## config.mk

```make
export PLATFORM = asap7
export DESIGN_NAME = reg_dump_scanner
export DESIGN_NICKNAME = d
export VERILOG_FILES = /design/src/rtl/reg_dump_scanner.sv
export SDC_FILE = /design/constraint.sdc
export NUM_CORES = 1
export LEC_CHECK = 0
export BUFFER_PORTS_ARGS = -buffer_cell BUFx2_ASAP7_75t_R
export CAP_MARGIN = 25
export CELL_PAD_IN_SITES_DETAIL_PLACEMENT = 0
export CELL_PAD_IN_SITES_GLOBAL_PLACEMENT = 1
export CORE_ASPECT_RATIO = 0.7
export CORE_MARGIN = 2
export CORE_UTILIZATION = 38
export CORNER = BC
export DETAILED_ROUTE_END_ITERATION = 8
export PLACE_DENSITY_LB_ADDON = 0.25
export SLEW_MARGIN = 20
export SYNTH_ARGS = -nofsm -noshare
export SYNTH_HDL_FRONTEND = slang
export SYNTH_SLANG_ARGS = --single-unit
```

## constraint.sdc

```tcl
# times in ps, capacitances in fF
create_clock -name clk -period 177 [get_ports clk]
set_clock_uncertainty 15 [all_clocks]
set_input_delay 0 -clock clk [delete_from_list [all_inputs] [get_ports clk]]
set_output_delay 0 -clock clk [all_outputs]
set_load 2 [all_outputs]
```

## src/rtl/reg_dump_scanner.sv

```systemverilog
// reg_dump_scanner: sweeps reg_addr across the processor register readout port.
// For each register it waits SETTLE_CYC cycles and then samples the value.
// Each sample is emitted as an {addr,data} record on a valid/ready stream.
// Optional build macro CHANGE_ONLY_EN: keeps a shadow copy of every register and
// suppresses records whose value has not changed since the previous scan.
module reg_dump_scanner #(
  parameter int NUM_REGS   = 16,
  parameter int ADDR_W     = 4,
  parameter int DATA_W     = 16,
  parameter int SETTLE_CYC = 2
) (
  input  logic              clk,
  input  logic              rst,
  input  logic              start,
  input  logic              continuous,
  output logic [ADDR_W-1:0] reg_addr,
  input  logic [DATA_W-1:0] reg_data_in,
  output logic              out_valid,
  input  logic              out_ready,
  output logic [ADDR_W-1:0] out_addr,
  output logic [DATA_W-1:0] out_data,
  output logic              busy,
  output logic              done
);

  typedef enum logic [1:0] {IDLE, SETTLE, PRESENT, FINISH} state_t;

  localparam logic [ADDR_W-1:0] LAST_ADDR = ADDR_W'(NUM_REGS - 1);
  localparam logic [3:0]        CNT_INIT  = 4'(SETTLE_CYC - 1);

  state_t     state;
  logic [3:0] cnt;
  logic       sample;
  logic       suppress;

  // Sample strobe: last settle cycle for the current address
  always_comb sample = (state == SETTLE) && (cnt == 4'd0);

`ifdef CHANGE_ONLY_EN
  logic [DATA_W-1:0]   shadow [NUM_REGS];
  logic [NUM_REGS-1:0] shadow_vld;

  // Unchanged value since last scan -> drop the record
  always_comb suppress = shadow_vld[reg_addr] && (shadow[reg_addr] == reg_data_in);

  // Shadow valid bits: cleared by reset so the first scan reports everything
  always_ff @(posedge clk or posedge rst) begin
    if (rst) begin
      shadow_vld <= '0;
    end else if (sample) begin
      shadow_vld[reg_addr] <= 1'b1;
    end
  end

  // Shadow values: refreshed on every sample, suppressed or not
  always_ff @(posedge clk) begin
    if (sample) begin
      shadow[reg_addr] <= reg_data_in;
    end
  end
`else
  // Without change tracking every sample becomes a record
  always_comb suppress = 1'b0;
`endif

  // Scan FSM with registered outputs
  always_ff @(posedge clk or posedge rst) begin
    if (rst) begin
      state     <= IDLE;
      reg_addr  <= '0;
      cnt       <= '0;
      out_valid <= 1'b0;
      out_addr  <= '0;
      out_data  <= '0;
      busy      <= 1'b0;
      done      <= 1'b0;
    end else begin
      done <= 1'b0;
      case (state)
        IDLE: begin
          if (start) begin
            reg_addr <= '0;
            cnt      <= CNT_INIT;
            busy     <= 1'b1;
            state    <= SETTLE;
          end
        end
        SETTLE: begin
          if (cnt != 4'd0) begin
            cnt <= cnt - 4'd1;
          end else if (suppress) begin
            // Skip straight to the next address without presenting
            if (reg_addr == LAST_ADDR) begin
              done  <= 1'b1;
              state <= FINISH;
            end else begin
              reg_addr <= reg_addr + ADDR_W'(1);
              cnt      <= CNT_INIT;
            end
          end else begin
            out_data  <= reg_data_in;
            out_addr  <= reg_addr;
            out_valid <= 1'b1;
            state     <= PRESENT;
          end
        end
        PRESENT: begin
          // Record is held until the sink takes it
          if (out_ready) begin
            out_valid <= 1'b0;
            if (reg_addr == LAST_ADDR) begin
              done  <= 1'b1;
              state <= FINISH;
            end else begin
              reg_addr <= reg_addr + ADDR_W'(1);
              cnt      <= CNT_INIT;
              state    <= SETTLE;
            end
          end
        end
        FINISH: begin
          reg_addr <= '0;
          if (continuous) begin
            cnt   <= CNT_INIT;
            state <= SETTLE;
          end else begin
            busy  <= 1'b0;
            state <= IDLE;
          end
        end
        default: begin
          busy  <= 1'b0;
          state <= IDLE;
        end
      endcase
    end
  end

endmodule

```

==> results of run 1 <==
[stage by stage]
stage	TNS, ps	std cells	instance area, um2
after floorplan	-8.03	193	25.4
after global placement	-1.99	301	31.4
after detailed placement	-4.14	301	31.4
after CTS	-5.06	389	38.3
after global routing	-21.3	394	38.8
final	-5.79	394	38.8
[cells by family (layout without fill, tap and decap cells)]
| group | count (synthesis) | in the layout | share of synthesized area [%] |
|---|---|---|---|
| flip-flops | 33 | 33 | 52.2 |
| AND/OR/NAND/NOR | 48 | 48 | 20.3 |
| other | 1 | 33 | 0.182 |
| AO/OA/AOI/OAI | 37 | 37 | 16.5 |
| buffers and inverters | 40 | 193 | 9.49 |
| XOR/XNOR | 2 | 2 | 1.34 |
[how the worst min path moves through the flow]
| stage | from | endpoint | slack (ps) | cells after the start |
|---|---|---|---|---|
| global placement | reg_data_in[0] | out_data[0] | 1 | 2 |
| CTS | continuous | state[0] | 1 | 6 |
| floorplan | out_ready | done | -13 | 1 |
| finish | rst | cnt[1] | 2 | 6 |
| global route | continuous | state[0] | 1 | 6 |
| detailed placement | reg_data_in[4] | out_data[4] | 1 | 2 |
[area by class of cell]
class | count | area (um2) | share of cell area, %
Inverter | 33 | 1.53 | 3.94
Sequential cell | 33 | 12.5 | 32.2
Multi-Input combinational cell | 87 | 9.26 | 23.8
Tap cell | 48 | 1.40 | 3.60
Clock buffer | 8 | 0.948 | 2.44
Timing Repair Buffer | 152 | 11.8 | 30.3
Tie cell | 33 | 1.44 | 3.72
[placed cells by master, fill, tap and decap left out]
cell | Yosys | layout
BUFx2 | 2 | 127
DFFASRHQNx1 | 33 | 33
TIEHIx1 | 1 | 33
INVx1 | 30 | 29
BUFx3 | 2 | 26
OA21x2 | 22 | 22
NAND2x1 | 22 | 20
NOR2x1 | 5 | 5
AND3x1 | 4 | 4
BUFx6f | 3 | 4
INVx2 | 2 | 3
AND2x2 | 3 | 3
OR5x1 | 3 | 3
OAI21x1 | 3 | 3
AO21x1 | 3 | 3
AOI21x1 | 3 | 3
NAND2x2 | 0 | 2
OA211x2 | 2 | 2
AND5x1 | 2 | 2
NOR3x1 | 2 | 2
OR3x1 | 2 | 2
BUFx8 | 0 | 2
AND4x1 | 1 | 1
NAND3x1 | 1 | 1
INVx4 | 1 | 1
AND5x2 | 1 | 1
AO21x2 | 1 | 1
XOR2x2 | 1 | 1
XNOR2x2 | 1 | 1
NOR2x2 | 1 | 1
AO221x1 | 1 | 1
OR4x1 | 1 | 1
AO22x1 | 1 | 1
OAI22x1 | 1 | 1
BUFx12 | 0 | 1
[cells in the mapped netlist]
master	number	share of area, %
AND2x2	3	1.1
AND3x1	4	1.5
AND4x1	1	0.43
AND5x1	2	0.97
AND5x2	1	1.2
AO21x1	3	1.1
AO21x2	1	0.43
AO221x1	1	0.61
AO22x1	1	0.55
AOI21x1	3	1.5
BUFx2	2	0.61
BUFx3	2	0.73
BUFx6f	3	1.8
DFFASRHQNx1	33	52
INVx1	30	5.5
INVx2	2	0.49
INVx4	1	0.36
NAND2x1	22	8.0
NAND3x1	1	0.67
NOR2x1	5	1.8
NOR2x2	1	0.61
NOR3x1	2	1.3
OA211x2	2	0.97
OA21x2	22	9.4
OAI21x1	3	1.5
OAI22x1	1	0.61
OR3x1	2	0.73
OR4x1	1	0.43
OR5x1	3	1.5
TIEHIx1	1	0.18
XNOR2x2	1	0.67
XOR2x2	1	0.67
[sequential cells by signal, summed over array words and instances, names as in the netlist]
signal	cells
reg_addr	4
cnt	4
busy	1
out_valid	1
done	1
state	2
out_addr	4
out_data	16
[worst max-delay path: cells and delay by family (launching register included)]
family	cells	cell delay [ps]
flip-flops	1	49
AND/OR/NAND/NOR	2	48
AO/OA/AOI/OAI	2	43
buffers and inverters	1	20
[per-layer routing]
layer	routed length, um	global-route usage, %	up-vias
M1	-	-	850
M2	222	10.3	1163
M3	296	10.6	118
M4	45	1.85	40
M5	37	2.37	0
M6	0	0	0
M7	0	0	-
[power by group through the flow]
stage          logic (W)  registers [W]  clock network, W
5_1_grt          0.00103       0.000529          0.000236
6_report        0.000989       0.000524          0.000223
4_1_cts         0.000953       0.000526          0.000225
3_3_place_gp    0.000882       0.000535                 0
3_5_place_dp    0.000887       0.000535                 0
2_1_floorplan   0.000653       0.000541                 0
[what timing repair did]
| item | in CTS | in global routing |
|---|---|---|
| pin swaps | 6 | 6 |
| endpoints found under the hold margin | 58 | 0 |
| resized for setup | 2 | 2 |
| gates cloned | 0 | 1 |
| hold buffers | 75 | 0 |
| setup buffers | 5 | 4 |
| endpoints found under the setup margin | 4 | 22 |
==> flow_metrics.py, run 1 <==
metrics = {
    "timing": {
        "hold_viol": 0,
        "maxSlewHeadroom_pct": 74.5,
        "fin_ws_ps": -1.97,
        "rsz0062_at_grt": "yes",
        "maxSlewViolCount": 0,
        "fin_crit_sh_pct": 101,
        "setup_viol": 4,
        "min_period_ps": 179,
        "fmax_mhz": 5590,
        "worst_pin_slew_ps": 81.5,
        "timing.hold.ws_ps": 2.41,
    },
    "layout": {
        "n_antenna_cell": 0,
        "utilization_pct": 63.8,
        "nFillCells": 339,
        "drive_above_1_share_pct": 57.2,
        "area_growth_pct": 62.0,
        "fin_nets": 366,
    },
    "route": {
        "via_per_inst": 5.51,
        "wl_per_cell_um": 1.53,
        "drc": 0,
        "firstDrtPassIters": 2,
        "ant_nets": 0,
        "drtIter0Drc": 35,
        "drt-total-wl_um": 602,
        "vias": 2171,
    },
    "setup_path": {
        "r2r-start": "cnt[1]",
        "critPathMaxStageDelay_ps": 49,
        "worstReg2RegEnd": "cnt[0]",
        "ff2ff_path_depth": 5,
        "worstPathArrival_ps": 199,
        "r2r_slack_ps": -2,
        "crit_path_end_kind": "flip-flop",
        "slowest_stage": "DFFASRHQNx1",
        "path_max_fanout": 4,
        "path_class": "reg2reg",
        "crit_path_end": "cnt[0]",
        "startpoint_type": "flip-flop",
        "crit_start": "cnt[1]",
        "path_cells": "BUFx3 -> AND5x1 -> OA21x2 -> NOR3x1 -> AO21x2",
        "required_ps": 197,
    },
    "clock_network": {
        "cts_tree": "done",
        "clk_path_buf_depth": 2,
        "numCtsBuffers": 5,
        "clkLatencyLatePin_ps": 38,
        "clock_sinks": 33,
        "root_buffer": "BUFx2",
        "cts.clk_slew.worst_paths_ps": 23,
        "htree_levels": 2,
    },
    "pwr": {
        "comb_power_share_pct": 57.0,
        "clkPwrFrac_pct": 12.8,
        "p_sw_w": 0.000635,
        "cellPowerDensity_mw_per_mm2": 44700,
        "leakage_nw": 20.8,
        "ir_drop_v": 0.0107,
        "p_total_w": 0.00174,
        "p_seq_share_pct": 30.2,
        "switching_share_pct": 36.6,
        "p_int_w": 0.00110,
    },
    "floorplanning": {
        "fp.dieArea_um2": 144,
        "fp.dieW_um": 13.5,
        "die_h_um": 10.6,
        "coreArea_um2": 60.9,
        "num_io_pins": 48,
        "rows": 24,
        "start_util_pct": 39.4,
    },
    "logic_synthesis": {
        "netlist_instances": 161,
        "synth_warnings": 1,
        "syn_area_per_cell_um2": 0.149,
        "ys_ff_latch": 33,
        "ys_types": 32,
        "seq_area_frac_synth_pct": 52.2,
        "synth_area_um2": 24.0,
    },
    "global_routing": {
        "grt_pass1_vias": 2038,
        "grt_first_pass_wirelength_um": 943,
        "grt_usage_pct": 5.14,
        "grt_max_degree": 34,
        "grt_remaining_overflow": 0,
    },
    "status": {
        "violations": "negative setup slack",
        "outcome": "complete, but fails checks",
    },
    "hold_path": {
        "hp-class": "in2async",
    },
    "run": {
        "drv_cap": 0,
    },
    "placement": {
        "dp_slack_ps": -4.14,
        "hpwl_um": 389,
        "io_buffers": 47,
        "globalplace.congestion": 0.560,
    },
}
(Power assumes the default switching activity.)
==> inputs of run 2 (changes only) <==
--- a/config.mk
+++ b/config.mk
@@ -15,6 +15,7 @@
 export CORNER = BC
 export DETAILED_ROUTE_END_ITERATION = 8
 export PLACE_DENSITY_LB_ADDON = 0.25
+export SKIP_CTS_REPAIR_TIMING = 1
 export SLEW_MARGIN = 20
 export SYNTH_ARGS = -nofsm -noshare
 export SYNTH_HDL_FRONTEND = slang
==> run 2 against run 1 <==
Net effect: the flow still finishes with violations (negative setup slack); die area is the same; hold slack worse by 0.16 ps; first-iteration DRC count increased by 31%; sequential power hardly changed; sequential cell count unchanged; via count fell by 1.2%; sequential share of layout area is 0.21 points higher; setup slack got worse by 2.8 ps; fmax fell by 1.6%; critical path depth unchanged; highest routed layer unchanged.
==> flow_metrics.py, run 2 (synthesis results as in run 1) <==
metrics = {
    "setup_path": {
        "path_max_fanout": 8,
        "worstPathArrival_ps": 192,
        "startpoint_type": "flip-flop",
        "worstReg2RegEnd": "reg_addr[3]",
        "path_class": "reg2reg",
        "r2r_slack_ps": -5,
        "r2r-start": "state[1]",
        "crit_path_end_kind": "flip-flop",
        "ff2ff_path_depth": 5,
        "required_ps": 188,
    },
    "layout": {
        "max_flop_register": "out_data",
        "largest_reg_flops": 16,
        "n_antenna_cell": 0,
        "utilization_pct": 63.4,
        "mostFrequentLayoutCells": "BUFx2 (127), DFFASRHQNx1 (33), TIEHIx1 (33), INVx1 (30), BUFx3 (25)",
        "stdcell_area_um2": 38.6,
        "nFillCells": 340,
        "drive_above_1_share_pct": 56.7,
        "final_common_cell": "BUFx2",
        "fin_nets": 364,
        "area_growth_pct": 61.0,
    },
    "timing": {
        "maxSlewViolCount": 0,
        "hold_viol": 0,
        "setup_viol": 4,
        "fin_ws_ps": -4.81,
        "fmax_mhz": 5500,
        "rsz0062_at_grt": "yes",
        "min_period_ps": 182,
        "maxSlewHeadroom_pct": 75.7,
        "fin_crit_sh_pct": 103,
        "worst_pin_slew_ps": 77.9,
    },
    "status": {
        "outcome": "complete, but fails checks",
        "violations": "negative setup slack",
    },
    "clock_network": {
        "clk_path_buf_depth": 2,
        "clkLatencyLatePin_ps": 38,
        "root_buffer": "BUFx2",
        "numCtsBuffers": 5,
        "cts_tree": "done",
        "clock_sinks": 33,
        "cts.clk_slew.worst_paths_ps": 22,
        "htree_levels": 2,
    },
    "placement": {
        "hpwl_um": 389,
        "dp_slack_ps": -4.14,
        "globalplace.congestion": 0.560,
        "placed_area_um2": 31.4,
        "io_buffers": 47,
    },
    "route": {
        "firstDrtPassIters": 3,
        "drt-total-wl_um": 582,
        "drc": 0,
        "ant_nets": 0,
        "vias": 2146,
        "dr_wl_m3_um": 286,
        "wl_per_cell_um": 1.48,
        "wl_m2_um": 220,
        "via_per_inst": 5.47,
        "dr_wl_m4_um": 39,
        "dr.max_layer_used": "M5",
        "drtIter0Drc": 46,
    },
    "pwr": {
        "ir_drop_v": 0.0104,
        "leakage_nw": 20.4,
        "cellPowerDensity_mw_per_mm2": 44400,
        "p_total_w": 0.00171,
    },
    "floorplanning": {
        "fp.dieArea_um2": 144,
        "fp.dieW_um": 13.5,
        "start_util_pct": 39.4,
        "rows": 24,
        "die_h_um": 10.6,
        "coreArea_um2": 60.9,
        "num_io_pins": 48,
    },
    "hold_path": {
        "hp-class": "in2reg",
        "min_to": "state[0]",
        "min_from": "continuous",
        "hold_path_depth": 6,
    },
    "global_routing": {
        "grt_max_degree": 34,
        "grt_usage_pct": 4.23,
        "grt_remaining_overflow": 0,
        "grt_first_pass_wirelength_um": 768,
        "grt_pass1_vias": 1584,
    },
    "run": {
        "drv_cap": 0,
    },
}
-- run 2: cell count changes in the layout (fill, tap and decap cells not counted), sizes merged --
cell / before / now
BUF: 160 / 158
-- run 2: critical path, cell delays in order (launching register included) --
cell,delay [ps]
DFFASRHQNx1,45
BUFx6f,18
NAND2x2,7
OA211x2,38
OR5x1,35
AOI21x1,9
-- run 2: area by class of cell --
| cell class | instances | area [um2] | area share, % |
|---|---|---|---|
| tie | 33 | 1.44 | 3.74 |
| inverter | 33 | 1.52 | 3.93 |
| timing repair buffer | 150 | 11.5 | 29.8 |
| sequential | 33 | 12.5 | 32.4 |
| tap | 48 | 1.40 | 3.63 |
| multi-input combinational | 87 | 9.26 | 24.0 |
| clock buffer | 8 | 0.948 | 2.46 |
-- run 2: where the power goes --
group	switching, W	internal (W)
Sequential	0.0000796	0.000444
Clock	0.0000954	0.000126
Combinational	0.000452	0.000517
Total	0.000627	0.00109
-- run 2: worst max path at each step --
stage / startpoint / end / slack (ps) / depth (start not counted)
2_1_floorplan: state[1] / reg_addr[3] / -1 / 5
3_3_place_gp: state[1] / reg_addr[3] / -2 / 5
3_5_place_dp: state[1] / reg_addr[3] / -4 / 5
4_1_cts: state[1] / reg_addr[3] / -8 / 5
5_1_grt: state[1] / reg_addr[3] / -8 / 5
6_report: state[1] / reg_addr[3] / -5 / 5
-- run 2: routing by layer --
| layer | global-route usage [%] | up-vias |
|---|---|---|
| M4 | 1.71 | 39 |
| M3 | 7.33 | 109 |
| M6 | 0 | 0 |
| M2 | 9.48 | 1152 |
| M7 | 0 | - |
| M5 | 2.31 | 0 |
| M1 | - | 846 |
-- run 2: stage by stage --
stage	hold slack [ps]	instances	setup TNS, ps
after floorplan	-12.7	193	-8.03
after global placement	1.48	301	-1.99
after detailed placement	1.47	301	-4.14
after CTS	-42.6	309	-13.8
after global routing	0.0472	392	-77.0
final	2.25	392	-12.5
==> inputs of run 3 (changes only) <==
--- a/config.mk
+++ b/config.mk
@@ -11,7 +11,7 @@
 export CELL_PAD_IN_SITES_GLOBAL_PLACEMENT = 1
 export CORE_ASPECT_RATIO = 0.7
 export CORE_MARGIN = 2
-export CORE_UTILIZATION = 38
+export CORE_UTILIZATION = 28
 export CORNER = BC
 export DETAILED_ROUTE_END_ITERATION = 8
 export PLACE_DENSITY_LB_ADDON = 0.25
==> run 3 against run 2 <==
Net effect: highest routed layer unchanged; register-to-register slack about the same; via count decreased by 0.98%; clock power increased by 14%; combinational power increased by 9%; critical path type unchanged; largest cell class unchanged; the flow finishes with violations (negative hold slack, negative setup slack); fmax decreased by 0.56%; die area increased by 23%; critical endpoint is now reg_addr[2]; sequential power increased by 3%; count of clock-buffer cells in the layout decreased by 1.
==> flow_metrics.py, run 3 (synthesis results as in run 1) <==
metrics = {
    "status": {
        "outcome": "complete, but fails checks",
        "violations": "negative hold slack, negative setup slack",
    },
    "route": {
        "drt-total-wl_um": 634,
        "via_per_inst": 5.23,
        "wl_per_cell_um": 1.56,
        "ant_nets": 0,
        "drc": 0,
        "firstDrtPassIters": 2,
        "drtIter0Drc": 29,
        "vias": 2125,
    },
    "clock_network": {
        "cts.clk_slew.worst_paths_ps": 18,
        "clock_sinks": 33,
        "numCtsBuffers": 5,
        "cts_tree": "done",
        "root_buffer": "BUFx4",
        "clkLatencyLatePin_ps": 41,
        "htree_levels": 2,
        "clk_path_buf_depth": 2,
    },
    "timing": {
        "timing.hold.ws_ps": -2.79,
        "maxSlewViolCount": 0,
        "maxSlewHeadroom_pct": 69.3,
        "hold_viol": 6,
        "rsz0062_at_grt": "yes",
        "min_period_ps": 183,
        "worst_pin_slew_ps": 98.2,
        "fin_crit_sh_pct": 103,
        "fin_ws_ps": -5.83,
        "setup_viol": 9,
        "fmax_mhz": 5470,
    },
    "layout": {
        "drive_above_1_share_pct": 60.3,
        "area_growth_pct": 68.4,
        "final_common_cell": "BUFx2",
        "utilization_pct": 48.7,
        "mostFrequentLayoutCells": "BUFx2 (124), DFFASRHQNx1 (33), TIEHIx1 (33), INVx1 (29)",
        "fin_nets": 370,
        "stdcell_area_um2": 40.4,
        "n_antenna_cell": 0,
        "largest_reg_flops": 16,
        "max_flop_register": "out_data",
        "nFillCells": 471,
    },
    "setup_path": {
        "crit_path_end": "reg_addr[2]",
        "worstReg2RegEnd": "reg_addr[2]",
        "slowest_stage": "DFFASRHQNx1",
        "r2r-start": "state[1]",
        "path_cells": "BUFx3 -> OA211x2 -> BUFx3 -> OR4x1 -> AO21x1",
        "critPathMaxStageDelay_ps": 52,
        "r2r_slack_ps": -6,
        "crit_path_end_kind": "flip-flop",
        "crit_start": "state[1]",
        "path_max_fanout": 7,
        "startpoint_type": "flip-flop",
        "crit_top_cell": "BUFx3",
        "worstPathArrival_ps": 206,
        "path_class": "reg2reg",
        "ff2ff_path_depth": 5,
        "required_ps": 200,
    },
    "pwr": {
        "ir_drop_v": 0.0133,
        "cellPowerDensity_mw_per_mm2": 46000,
        "leakage_nw": 22.3,
    },
    "floorplanning": {
        "coreArea_um2": 82.9,
        "num_io_pins": 48,
        "rows": 28,
        "start_util_pct": 28.9,
        "fp.dieW_um": 15.1,
        "die_h_um": 11.7,
        "fp.dieArea_um2": 177,
    },
    "hold_path": {
        "hp-class": "in2async",
    },
    "run": {
        "drv_cap": 0,
    },
    "placement": {
        "placed_area_um2": 32.1,
        "hpwl_um": 405,
        "io_buffers": 47,
        "globalplace.congestion": 0.525,
    },
    "global_routing": {
        "grt_max_degree": 34,
        "grt_remaining_overflow": 0,
        "grt_first_pass_wirelength_um": 824,
        "grt_usage_pct": 3.70,
        "grt_pass1_vias": 1552,
    },
}
## run 3: cell types whose count changed in the layout (fill, tap and decap cells not counted), moves of 2 or more
cell / delta
BUFx8: -2
BUFx4: +5
NAND2x2: +6
BUFx2: -3
BUFx3: -3
BUFx6f: +7
NAND2x1: -6
## run 3: per-stage QoR
stage / total power (W) / worst slack [ps] / std cells / TNS [ps] / hold WS (ps)
finish: 0.00186 / -5.83 / 406 / -30.9 / -2.79
global route: 0.00193 / -8.99 / 406 / -98.2 / -0.193
CTS: 0.00171 / -9.21 / 322 / -61.0 / -45.1
detailed placement: 0.00146 / -7.08 / 314 / -27.4 / 1.51
global placement: 0.00146 / -5.26 / 314 / -21.2 / 1.41
floorplan: 0.00119 / -0.961 / 193 / -8.03 / -12.7
## run 3: worst max-delay path: cells and delay by family, from the launching register on
| kind | cells | cell delay, ps |
|---|---|---|
| compound gates | 2 | 48 |
| buf+inv | 2 | 41 |
| flops | 1 | 52 |
| simple gates | 1 | 22 |
## run 3: cell type report
cell class                      count  area [um2]  area share [%]
Multi-Input combinational cell     87        9.77            24.2
Clock buffer                        7       0.977            2.42
Tie cell                           33        1.44            3.58
Inverter                           33        1.53            3.79
Tap cell                           56        1.63            4.04
Sequential cell                    33        12.5            31.0
Timing Repair Buffer              156        12.4            30.8
Clock inverter                      1      0.0875           0.217
## run 3: how the worst min path moves through the flow
stage | slack (ps) | end | cells past startpoint
after CTS | -45 | out_data[4] | 2
final | -3 | out_data[4] | 6
after global routing | -0.2 | out_data[7] | 6
after global placement | 1 | out_data[10] | 2
after floorplan | -13 | done | 1
after detailed placement | 2 | out_data[11] | 2
## run 3: power breakdown
group	leakage, nW	switching, W	total, W	internal (W)
clock network	0.902	0.000107	0.000253	0.000147
registers	3.86	0.0000959	0.000542	0.000446
logic	17.6	0.000474	0.00106	0.000587
total	22.3	0.000676	0.00186	0.00118
## run 3: routing by layer
metal / track usage, % / vias to the layer above / wire length [um]
M6: 0 / 0 / 0
M3: 5.95 / 101 / 280
M5: 1.83 / 0 / 33
M1: - / 857 / -
M4: 1.65 / 30 / 42
M2: 8.88 / 1137 / 278
M7: 0 / - / 0
